[config.mk]
export PLATFORM = asap7
export DESIGN_NAME = fft4_frame_loader
export DESIGN_NICKNAME = d
export VERILOG_FILES = /design/src/rtl/fft4_frame_loader.sv
export SDC_FILE = /design/constraint.sdc
export NUM_CORES = 1
export LEC_CHECK = 0
export CAP_MARGIN = 20
export CORE_MARGIN = 1.2
export CORE_UTILIZATION = 47
export CORNER = TC
export CTS_CLUSTER_SIZE = 24
export DETAILED_ROUTE_END_ITERATION = 8
export DONT_BUFFER_PORTS = 1
export PLACE_DENSITY = 0.74
export SLEW_MARGIN = 10
export SYNTH_ARGS = -nofsm -noshare
export SYNTH_HDL_FRONTEND = slang
export SYNTH_SLANG_ARGS = --single-unit
[constraint.sdc]
# times in ps, capacitances in fF
create_clock -name i_clk -period 350 [get_ports i_clk]
set_input_delay 17.5 -clock i_clk [delete_from_list [all_inputs] [get_ports i_clk]]
set_output_delay 17.5 -clock i_clk [all_outputs]
set_load 2 [all_outputs]
[src/rtl/fft4_frame_loader.sv]
// fft4_frame_loader
//   Feeder for the 4-point FFT stage. Collects a serial valid/ready stream of
//   packed complex samples {re[31:16], im[15:0]} (passed through unmodified)
//   into 4-sample frames held in two ping-pong banks. It presents each frame
//   in parallel to the FFT and runs the start / done / rearm handshake.
//
// Ports
//   i_clk           clock
//   i_rst_n         asynchronous active-low reset
//   i_in_valid      input sample valid
//   o_in_ready      loader can accept a sample (low only when both banks full)
//   i_in_data       input sample
//   o_fft_frame     frame to FFT; element 0 = first sample accepted
//   o_fft_start     one-cycle start pulse
//   i_fft_done      FFT done level, only looked at in BUSY
//   o_fft_rst       active-low rearm to FFT
//   o_result_valid  one-cycle pulse: FFT outputs may be captured this cycle
//   o_timeout_err   sticky abort flag, cleared only by reset
//   o_frame_cnt     frames completed, wraps
//
// state   | meaning
// ARM     | fft_rst low for one cycle to rearm the FFT
// IDLE    | wait for a full bank, copy it to o_fft_frame and free the bank
// LAUNCH  | fft_start pulse
// BUSY    | wait for fft_done, abort after TIMEOUT cycles from the start pulse
// RELEASE | result_valid pulse with fft_rst low, frame counted

module fft4_frame_loader #(
    parameter int WIDTH   = 32,
    parameter int TIMEOUT = 16,
    parameter int CNT_W   = 16
) (
    input  logic                  i_clk,
    input  logic                  i_rst_n,
    input  logic                  i_in_valid,
    output logic                  o_in_ready,
    input  logic [WIDTH-1:0]      i_in_data,
    output logic [3:0][WIDTH-1:0] o_fft_frame,
    output logic                  o_fft_start,
    input  logic                  i_fft_done,
    output logic                  o_fft_rst,
    output logic                  o_result_valid,
    output logic                  o_timeout_err,
    output logic [CNT_W-1:0]      o_frame_cnt
);

    localparam int            TW         = $clog2(TIMEOUT);
    localparam logic [TW-1:0] TIMER_LAST = TW'(TIMEOUT - 1);

    typedef enum logic [2:0] {
        S_ARM,
        S_IDLE,
        S_LAUNCH,
        S_BUSY,
        S_RELEASE
    } state_t;

    state_t           r_state;
    state_t           w_state_nxt;
    logic [WIDTH-1:0] r_bank [0:1][0:3];
    logic [1:0]       r_full;
    logic [1:0]       w_full_nxt;
    logic             r_wr_bank;
    logic             r_rd_bank;
    logic [1:0]       r_wr_idx;
    logic [TW-1:0]    r_timer;
    logic             w_accept;
    logic             w_last_beat;
    logic             w_copy;
    logic             w_abort;

    assign o_in_ready  = !r_full[r_wr_bank];
    assign w_accept    = i_in_valid && o_in_ready;
    assign w_last_beat = w_accept && (r_wr_idx == 2'd3);
    assign w_copy      = (r_state == S_IDLE) && r_full[r_rd_bank];

    // A copy needs full[rd_bank] and a write needs !full[wr_bank], so the set
    // and the clear below can never target the same bank in one cycle.
    always_comb begin
        w_full_nxt = r_full;
        if (w_copy) begin
            w_full_nxt[r_rd_bank] = 1'b0;
        end
        if (w_last_beat) begin
            w_full_nxt[r_wr_bank] = 1'b1;
        end
    end

    always_comb begin
        w_state_nxt = r_state;
        w_abort     = 1'b0;
        unique case (r_state)
            S_ARM:     w_state_nxt = S_IDLE;
            S_IDLE:    if (w_copy) w_state_nxt = S_LAUNCH;
            S_LAUNCH:  w_state_nxt = S_BUSY;
            S_BUSY: begin
                if (i_fft_done) begin
                    w_state_nxt = S_RELEASE;
                end else if (r_timer == TIMER_LAST) begin
                    w_state_nxt = S_ARM;
                    w_abort     = 1'b1;
                end
            end
            S_RELEASE: w_state_nxt = S_IDLE;
            default:   w_state_nxt = S_ARM;
        endcase
    end

    // Sample storage carries no reset; the full flags decide what is valid.
    always_ff @(posedge i_clk) begin
        if (w_accept) begin
            r_bank[r_wr_bank][r_wr_idx] <= i_in_data;
        end
    end

    always_ff @(posedge i_clk or negedge i_rst_n) begin
        if (!i_rst_n) begin
            r_full    <= 2'b00;
            r_wr_bank <= 1'b0;
            r_rd_bank <= 1'b0;
            r_wr_idx  <= 2'd0;
        end else begin
            r_full <= w_full_nxt;
            if (w_accept) begin
                r_wr_idx <= r_wr_idx + 2'd1;
            end
            if (w_last_beat) begin
                r_wr_bank <= !r_wr_bank;
            end
            if (w_copy) begin
                r_rd_bank <= !r_rd_bank;
            end
        end
    end

    // Outputs are registered from the next state so each pulse lines up with
    // the state it belongs to.
    always_ff @(posedge i_clk or negedge i_rst_n) begin
        if (!i_rst_n) begin
            r_state        <= S_ARM;
            o_fft_start    <= 1'b0;
            o_fft_rst      <= 1'b0;
            o_result_valid <= 1'b0;
        end else begin
            r_state        <= w_state_nxt;
            o_fft_start    <= (w_state_nxt == S_LAUNCH);
            o_fft_rst      <= (w_state_nxt != S_ARM) && (w_state_nxt != S_RELEASE);
            o_result_valid <= (w_state_nxt == S_RELEASE);
        end
    end

    // The timer is zero in the LAUNCH cycle and counts through BUSY, so an
    // abort raises the error flag exactly TIMEOUT cycles after fft_start.
    always_ff @(posedge i_clk or negedge i_rst_n) begin
        if (!i_rst_n) begin
            r_timer <= '0;
        end else if (w_copy) begin
            r_timer <= '0;
        end else if ((r_state == S_LAUNCH) || (r_state == S_BUSY)) begin
            r_timer <= r_timer + TW'(1);
        end
    end

    always_ff @(posedge i_clk or negedge i_rst_n) begin
        if (!i_rst_n) begin
            o_fft_frame   <= '0;
            o_timeout_err <= 1'b0;
            o_frame_cnt   <= '0;
        end else begin
            if (w_copy) begin
                o_fft_frame[0] <= r_bank[r_rd_bank][2'd0];
                o_fft_frame[1] <= r_bank[r_rd_bank][2'd1];
                o_fft_frame[2] <= r_bank[r_rd_bank][2'd2];
                o_fft_frame[3] <= r_bank[r_rd_bank][2'd3];
            end
            if (w_abort) begin
                o_timeout_err <= 1'b1;
            end
            if (r_state == S_RELEASE) begin
                o_frame_cnt <= o_frame_cnt + CNT_W'(1);
            end
        end
    end

endmodule
# After elaboration in Yosys (flattened, before gate mapping)
# Memories as Yosys holds them, arrays and structs flattened. A register that Yosys moved wholly into a read port is not among the register bits.
# Index checks and enable logic that the tools add are counted.
# totals
register_bits	33
output_inout_bits	149
n_memories	1
elab_cells	73
ram_bits	256
inputBits	36
# classes
reduce_logical	16
mux	23
eq_ne	9
n_bitwise	4
add_sub_neg	3
magnitude_cmp	6
# mem_list
memory	words	width	rd	rd_clocked_by_memory_dff	wr	line_no	rtl
r_bank	2	128	1	1	1	60	logic [WIDTH-1:0] r_bank [0:1][0:3];
# op_table
cell	count
two-way mux 128 bit	1
demux 32 bit (select 2 bit)	1
two-way mux 32 bit	1
adder 16 x 1 -> 16 bit, second input constant	1
one-hot mux 3 bit (4 select lines)	1
two-way mux 1 bit	10
equality test 3 x 2 -> 1 bit, second input constant	3
two-way mux 3 bit	3
two-way mux 4 bit	2
logical AND 1 bit	7
equality test 3 bit, second input constant	2
adder 4 x 1 -> 4 bit, second input constant	1
equality test 4 bit, second input constant	1
logical NOT 1 bit	4
< comparator 1 x 2 -> 1 bit, second input constant	2
two-way mux 2 bit	2
equality test 3 x 1 -> 1 bit, second input constant	1
greater-or-equal comparator 3 bit, second input constant	1
logical NOT 3 bit	1
< comparator 3 x 1 -> 1 bit, second input constant	1
!= test 3 bit, second input constant	1
NOT 2 -> 3 bit	1
nonzero test 3 bit	1
adder 2 x 1 -> 2 bit, second input constant	1
other kinds (9)	11

# Longest topological paths before layout
# Gate-level depths: netlist of run 1.
# logic_depth
depth_word	9
mapped_depth	8
depth_no_buf	5

# Least setup slack after synthesis of run 1
# No wires, ideal clock.
# synth_timing
path_type	reg2reg
from	register r_full[0]
to	register o_fft_frame[32] (netlist bit), read port of r_bank
stages_incl_launch_ff	7
arrival_time_ps	244.3
synth_period_minus_slack_ps	271.3
required_time_ps	323.1
slack_ps	78.7
path_buffers	2
setup_ps	26.9
cell_sequence	DFFASRHQNx1 AND2x2 AO21x1 BUFx2 BUFx2 OR3x1 OAI21x1
# synth_via
elab_chain_cells	3
# synth_lines
item	line_no	rtl
start, declared	61	logic [1:0] r_full;
start signal, assigned	123	r_full <= w_full_nxt;
two-way mux 1 bit (implied by the code) (2 in series)	75	assign w_copy = (r_state == S_IDLE) && r_full[r_rd_bank];
logical AND 1 bit	75	
end, declared	38	output logic [3:0][WIDTH-1:0] o_fft_frame,
# No other way between the ends. The select of a mux whose other input is x is not followed.
# A chain may end at the register's enable or synchronous reset.

# Final worst setup path of run 1
# layout_timing
from	register r_wr_idx[0]
to	memory r_bank[0][25] (netlist bit)
# layout_via
elab_chain_cells	6
word_cells_on_any_way	7
classes_between	order compare (2); mux (3); bitwise (1); reduce/logical (1)
# layout_lines
item	line_no	rtl
start, declared	65	logic [1:0] r_wr_idx;
start signal, assigned	125	r_wr_idx <= r_wr_idx + 2'd1;
NOT 2 -> 3 bit (implied by the code) *	112	r_bank[r_wr_bank][r_wr_idx] <= i_in_data;
greater-or-equal comparator 3 bit (implied by the code) / < comparator 3 x 1 -> 1 bit (equally long branches)	112	
logical AND 1 bit (implied by the code)	112	
two-way mux 32 bit (implied by the code)	112	
demux 32 bit (select 2 bit) *	112	
two-way mux 128 bit (implied by the code) *	112	
end, declared	60	
# Mark *: on every way between the ends. The rest lies on a longest branch, timed or not.

==> results of run 1 <==
==> kinds of logic after synthesis <==
logic type	share of synthesized area [%]
AND/OR/NAND/NOR	19.5
flip-flops	52.5
AO/OA/AOI/OAI	19.5
other	0.0170
buffers and inverters	7.42
XOR/XNOR	1.08
==> state kept, by name, summed over array words and instances, names as in the netlist, 2 cells and up <==
| name | cells |
|---|---|
| r_wr_idx | 2 |
| o_fft_frame | 128 |
| o_frame_cnt | 16 |
| r_timer | 4 |
| r_bank | 256 |
| r_full | 2 |
| r_state | 2 |
==> repair_timing <==
action / in CTS / in global routing
endpoints found under the setup margin: 0 / 0
hold buffers: 210 / 0
endpoints found under the hold margin: 425 / 0
==> synth_stat cells, drive strengths merged <==
| master | number |
|---|---|
| OR5 | 5 |
| OR2 | 5 |
| AND5 | 8 |
| XOR2 | 2 |
| NAND2 | 4 |
| OAI21 | 133 |
| AO21 | 390 |
| OA21 | 2 |
| NOR2 | 257 |
| TIEHI | 1 |
| BUF | 130 |
| XNOR2 | 15 |
| OR3 | 137 |
| DFFHQN | 256 |
| AOI21 | 1 |
| AO211 | 1 |
| AND4 | 3 |
| AND2 | 135 |
| DFFASRHQN | 160 |
| AND3 | 5 |
| OR4 | 8 |
| INV | 158 |
==> path summary, 6_finish.rpt <==
check                                startpoint               to  depth (start not counted)
worst max-delay path                r_wr_idx[0]    r_bank[0][25]                          6
worst min-delay path              i_in_data[11]    r_bank[0][75]                          4
worst max register to register      r_wr_idx[0]    r_bank[0][25]                          6
worst min register to register  o_fft_frame[14]  o_fft_frame[14]                          1
max in group asynchronous               i_rst_n  o_fft_frame[16]                          5
min in group asynchronous               i_rst_n   o_fft_frame[5]                          5
==> power by group through the flow <==
stage	clock network (uW)	registers, uW	logic (uW)
2_1_floorplan	0	3110	2720
3_3_place_gp	0	3180	2820
3_5_place_dp	0	3180	2850
4_1_cts	1020	3140	3050
5_1_grt	1060	3180	3210
6_report	1010	3140	3040
==> layout make-up <==
type,instances,area share [%]
clock inverter,7,0.209
timing repair buffer,245,6.83
multi-input combinational,1111,36.0
inverter,158,2.47
clock buffer,33,3.01
tap,172,1.75
sequential,416,47.2
tie,160,2.44
==> through the flow <==
step | util (%) | instances
2_1_floorplan | - | 1975
3_3_place_gp | 48.3 | 2052
3_5_place_dp | 48.3 | 2052
4_1_cts | 52.9 | 2302
5_1_grt | 52.9 | 2302
6_report | 52.9 | 2302
==> worst max-delay path, cell delays in order, from the launching register on <==
cell         delay [ps]
DFFASRHQNx1          73
INVx1                39
AND5x1               51
BUFx3                64
NOR2x1               24
AO21x1               26
BUFx2                19
==> layer usage <==
layer,part of all wire (%),vias up,GRT usage [%]
M1,-,6336,-
M2,39,9388,22.9
M3,49,996,19.3
M4,9.4,127,1.77
M5,2.5,0,1.69
M6,0,0,0
M7,0,-,0
==> cells in the final DEF, fill, tap and decap left out, drive strengths merged <==
master     Yosys  final
AND3           5      5
DFFASRHQN    160    160
XOR2           2      2
AO211          1      1
AND5           8      8
BUF          130    278
INV          158    165
OR4            8      8
AOI21          1      1
XNOR2         15     15
TIEHI          1    160
OAI21        133    133
OA21           2      2
OR3          137    137
NOR2         257    257
NAND2          4      4
AO21         390    390
DFFHQN       256    256
AND2         135    135
AND4           3      3
OR5            5      5
OR2            5      5
==> results.json, run 1 <==
{
  "wl_m2_um": 2080,
  "multiInputGateArea_um2": 103,
  "power_leakage_uw": 0.209,
  "critPathKind": "reg2reg",
  "pwr-share-comb_pct": 42.3,
  "netlist_area_um2": 258,
  "slew_violations": 0,
  "routed_wl_um": 5290,
  "vias": 16800,
  "rsz0062_at_grt": "false",
  "layout_min_cycle_time_ps": 308,
  "fin_setup_tns_ps": 0,
  "grt_pass1_wl_um": 8270,
  "antenna_left": 0,
  "synth-seq-cells": 416,
  "synth_cell_type_count": 31,
  "fillers": 2593,
  "htree_levels": 1,
  "cts_tree": "built",
  "seqPwrFrac_pct": 43.7,
  "worst_slew_pin_slew_ps": 235,
  "drc_errors": 0,
  "clock_tree.root_cell": "BUFx8",
  "synth_top_area_cell": "DFFHQNx1",
  "drt_iter0_markers": 390,
  "yosys_warnings": 1,
  "grt_usage_pct": 9.36,
  "start_util_pct": 47.6,
  "core_area_um2": 542,
  "hold_violations": 0,
  "critPathMaxFanout": 36,
  "required_ps": 442,
  "r2r_setup_slack_ps": 42,
  "power.switching_fraction_pct": 35.5,
  "end_kind": "flip-flop",
  "arrival_ps": 400,
  "placed_area_um2": 262,
  "fp.dieArea_um2": 666,
  "fin_worst_skew_ps": 9.77,
  "grt_max_degree": 130,
  "fin_nets": 2151,
  "wl_m4_um": 498,
  "wl_m3_um": 2580,
  "syn_inst": 1816,
  "synth_top_area_share_pct": 29.0,
  "design_area_um2": 286,
  "whs_ps": 4.02,
  "gp_congestion": 0.552,
  "dp_worst_setup_slack_ps": 60.8,
  "numClockSinks": 416,
  "vdd_drop_max_mv": 6.68,
  "fp.dieH_um": 25.8,
  "clk_path_buf_depth": 3,
  "timing.final.ws_setup_ps": 41.6,
  "cts_buffers": 23,
  "slew_headroom_pct": 26.4,
  "dr.pass1.iters": 4,
  "die_w_um": 25.8,
  "wl_per_cell_um": 2.30,
  "first_global_vias": 15600,
  "avgViaCountPerCell": 7.32,
  "clk_latency_ps": 94,
  "regArea_um2": 135,
  "fin_total_pwr_uw": 7190,
  "syn_to_final_growth_pct": 11.1,
  "antennaDiodeCount": 0,
  "path_clk_slew_ps": 17,
  "outcome": "completed",
  "dp_hpwl_um": 3240,
  "period_share_pct": 88.1,
  "io_buffers": 0,
  "pwr-share-clk_pct": 14.1,
  "seq_area_frac_synth_pct": 52.5,
  "synthTopCellsByArea": "DFFHQNx1 (29%), DFFASRHQNx1 (24%), AO21x1 (13%)",
  "powerDensity_nw_per_um2": 25100,
  "internal-power_uw": 4640,
  "postCtsSetupRepairBufs": 0,
  "io_pins": 185,
  "max_clock_freq_mhz": 3240,
  "drive_above_1_share_pct": 21.0,
  "critPathLaunchType": "flip-flop",
  "setup_viol": 0,
  "overflow": 0,
  "syn_area_per_cell_um2": 0.142,
  "hold_path_class": "in2reg",
  "rows": 86,
  "switching_power_uw": 2560,
  "cap_viol_max_count": 0
}
(Power assumes the default switching activity.)
==> run 2: changes to the inputs <==
- ABC_AREA: default -> 1
==> results.json, run 2 <==
{
  "outcome": "complete, but fails checks",
  "violations": "max-slew violations, negative setup slack",
  "synth_common_cells": "INVx1 (324), NAND2x1 (276), OA21x2 (258)",
  "io_pins": 185,
  "cts_buffers": 24,
  "ys_async_sr_fraction_pct": 38.5,
  "synth-seq-cells": 416,
  "fin_nets": 2493,
  "critPathMaxFanout": 129,
  "required_ps": 433,
  "antennaDiodeCount": 0,
  "syn_inst": 2184,
  "synth-adder-area-share_pct": 0,
  "syn_to_final_growth_pct": 10.9,
  "setup_viol": 44,
  "slew_headroom_pct": -73.2,
  "antenna_left": 0,
  "io_buffers": 0,
  "wl_m3_um": 3120,
  "wl_per_cell_um": 2.21,
  "critPathLaunchType": "flip-flop",
  "synth_cell_type_count": 30,
  "clk_latency_ps": 97,
  "cts_tree": "built",
  "seq_area_frac_synth_pct": 46.1,
  "numClockSinks": 416,
  "clk_path_buf_depth": 3,
  "rows": 92,
  "powerDensity_nw_per_um2": 22000,
  "drive_above_1_share_pct": 29.2,
  "routed_wl_um": 5880,
  "vias": 18400,
  "final_common_cell": "INVx1",
  "grt_usage_pct": 9.20,
  "end_kind": "flip-flop",
  "period_share_pct": 136,
  "fin_worst_skew_ps": 10.4,
  "slew_violations": 89,
  "overflow": 0,
  "synth_comb_area_leader": "simple AND/OR/NAND/NOR gates",
  "dr.pass1.iters": 4,
  "fp.dieArea_um2": 751,
  "largest_reg_flops": 256,
  "design_area_um2": 326,
  "synth_most_common_cell": "INVx1",
  "hold_violations": 0,
  "first_global_vias": 17200,
  "regMostFlops": "r_bank",
  "fin_setup_tns_ps": -2819,
  "placed_area_um2": 298,
  "synth_ff_type": "DFFHQNx1",
  "yosys_warnings": 1,
  "hold_path_class": "in2reg",
  "critPathKind": "reg2reg",
  "synth_xor_area_share_pct": 0.546,
  "arrival_ps": 559,
  "grt_pass1_wl_um": 9150,
  "layout_min_cycle_time_ps": 476,
  "dp_hpwl_um": 3670,
  "drt_iter0_markers": 297,
  "avgViaCountPerCell": 6.91,
  "grt_max_degree": 146,
  "drc_errors": 0,
  "max_clock_freq_mhz": 2100,
  "worst_slew_pin_slew_ps": 554,
  "path_clk_slew_ps": 17,
  "start_util_pct": 47.4,
  "htree_levels": 1,
  "timing.final.ws_setup_ps": -126,
  "mostFrequentLayoutCells": "INVx1 (324), NAND2x1 (275), OA21x2 (258)",
  "clock_tree.root_cell": "BUFx8",
  "gp_congestion": 0.549,
  "core_area_um2": 620,
  "die_w_um": 27.4,
  "synthTopCellsByArea": "DFFHQNx1 (25%), DFFASRHQNx1 (21%), OA21x2 (9.0%)",
  "rsz0062_at_grt": "true",
  "wl_m4_um": 498,
  "synth_top_area_cell": "DFFHQNx1",
  "synth-simple-area-share_pct": 25.1,
  "largest_registers": "r_bank (256), o_fft_frame (128), o_frame_cnt (16)",
  "cap_viol_max_count": 0,
  "fp.dieH_um": 27.4,
  "netlist_area_um2": 294,
  "wl_m2_um": 2100,
  "synth_top_area_share_pct": 25.4,
  "synth_compound_area_share_pct": 18.6,
  "vdd_drop_max_mv": 9.25,
  "power_leakage_uw": 0.251,
  "syn_area_per_cell_um2": 0.134
}
[run 2: per-stage QoR]
stage | utilization (%) | power (uW) | hold WS (ps) | std cells | setup slack [ps]
final | 52.6 | 7180 | 5.77 | 2659 | -126
after detailed placement | 48.1 | 6030 | 10.8 | 2393 | 22.1
after global placement | 48.1 | 5980 | 9.95 | 2393 | 30.5
after floorplan | - | 5770 | -3.66 | 2343 | 82.4
after CTS | 52.2 | 7180 | 0.0276 | 2652 | 5.30
after global routing | 52.6 | 7440 | 2.05 | 2659 | -3.25
[run 2: per-layer routing]
layer | global-route usage, % | part of all wire (%) | vias up
M3 | 20.6 | 53 | 848
M1 | - | - | 7144
M6 | 0 | 0 | 0
M5 | 1.50 | 2.7 | 0
M7 | 0 | 0 | -
M2 | 20.1 | 36 | 10200
M4 | 2.11 | 8.5 | 154
[run 2: final timing paths]
path                                      from  cells after the start          endpoint  slack [ps]
worst max-delay path                 r_wr_bank                      6     r_bank[0][57]        -126
worst min-delay path             i_in_data[12]                      5     r_bank[0][12]           6
min in group asynchronous              i_rst_n                      6  o_fft_frame[113]           9
max in group asynchronous              i_rst_n                      8    o_fft_frame[1]         197
worst max register to register       r_wr_bank                      6     r_bank[0][57]        -126
worst min register to register  o_frame_cnt[8]                      1    o_frame_cnt[8]          63
[run 2: power by group]
group	total (uW)	leakage (uW)	internal [uW]	switching, uW
Clock	1060	0.0150	547	514
Sequential	2790	0.0876	2490	295
Combinational	3330	0.149	1460	1870
[run 2: worst max-delay path, stage by stage, from the launching register on]
cell,delay (ps)
DFFASRHQNx1,90
INVx5,21
BUFx10,38
NOR3x1,72
BUFx2,37
NOR2x1,11
BUFx2,19
[run 2: logic make-up (layout without fill, tap and decap cells)]
group / Yosys count / after routing
other cells: 1 / 160
simple gates: 722 / 722
flops: 416 / 416
buf+inv: 501 / 633
compound gates: 534 / 534
xor+xnor: 10 / 10
[run 2: final cells by class]
cell class	instances	area [um2]
Fill cell	3061	294
Multi-Input combinational cell	1266	130
Inverter	326	14.4
Clock buffer	33	8.86
Timing Repair Buffer	263	23.3
Clock inverter	11	1.05
Tap cell	184	5.37
Tie cell	160	7.00
Sequential cell	416	135
[run 2: timing repair]
action	CTS	global route
hold buffers	215	2
endpoints found under the hold margin	423	35
setup endpoints to repair	0	52
setup buffers	0	3
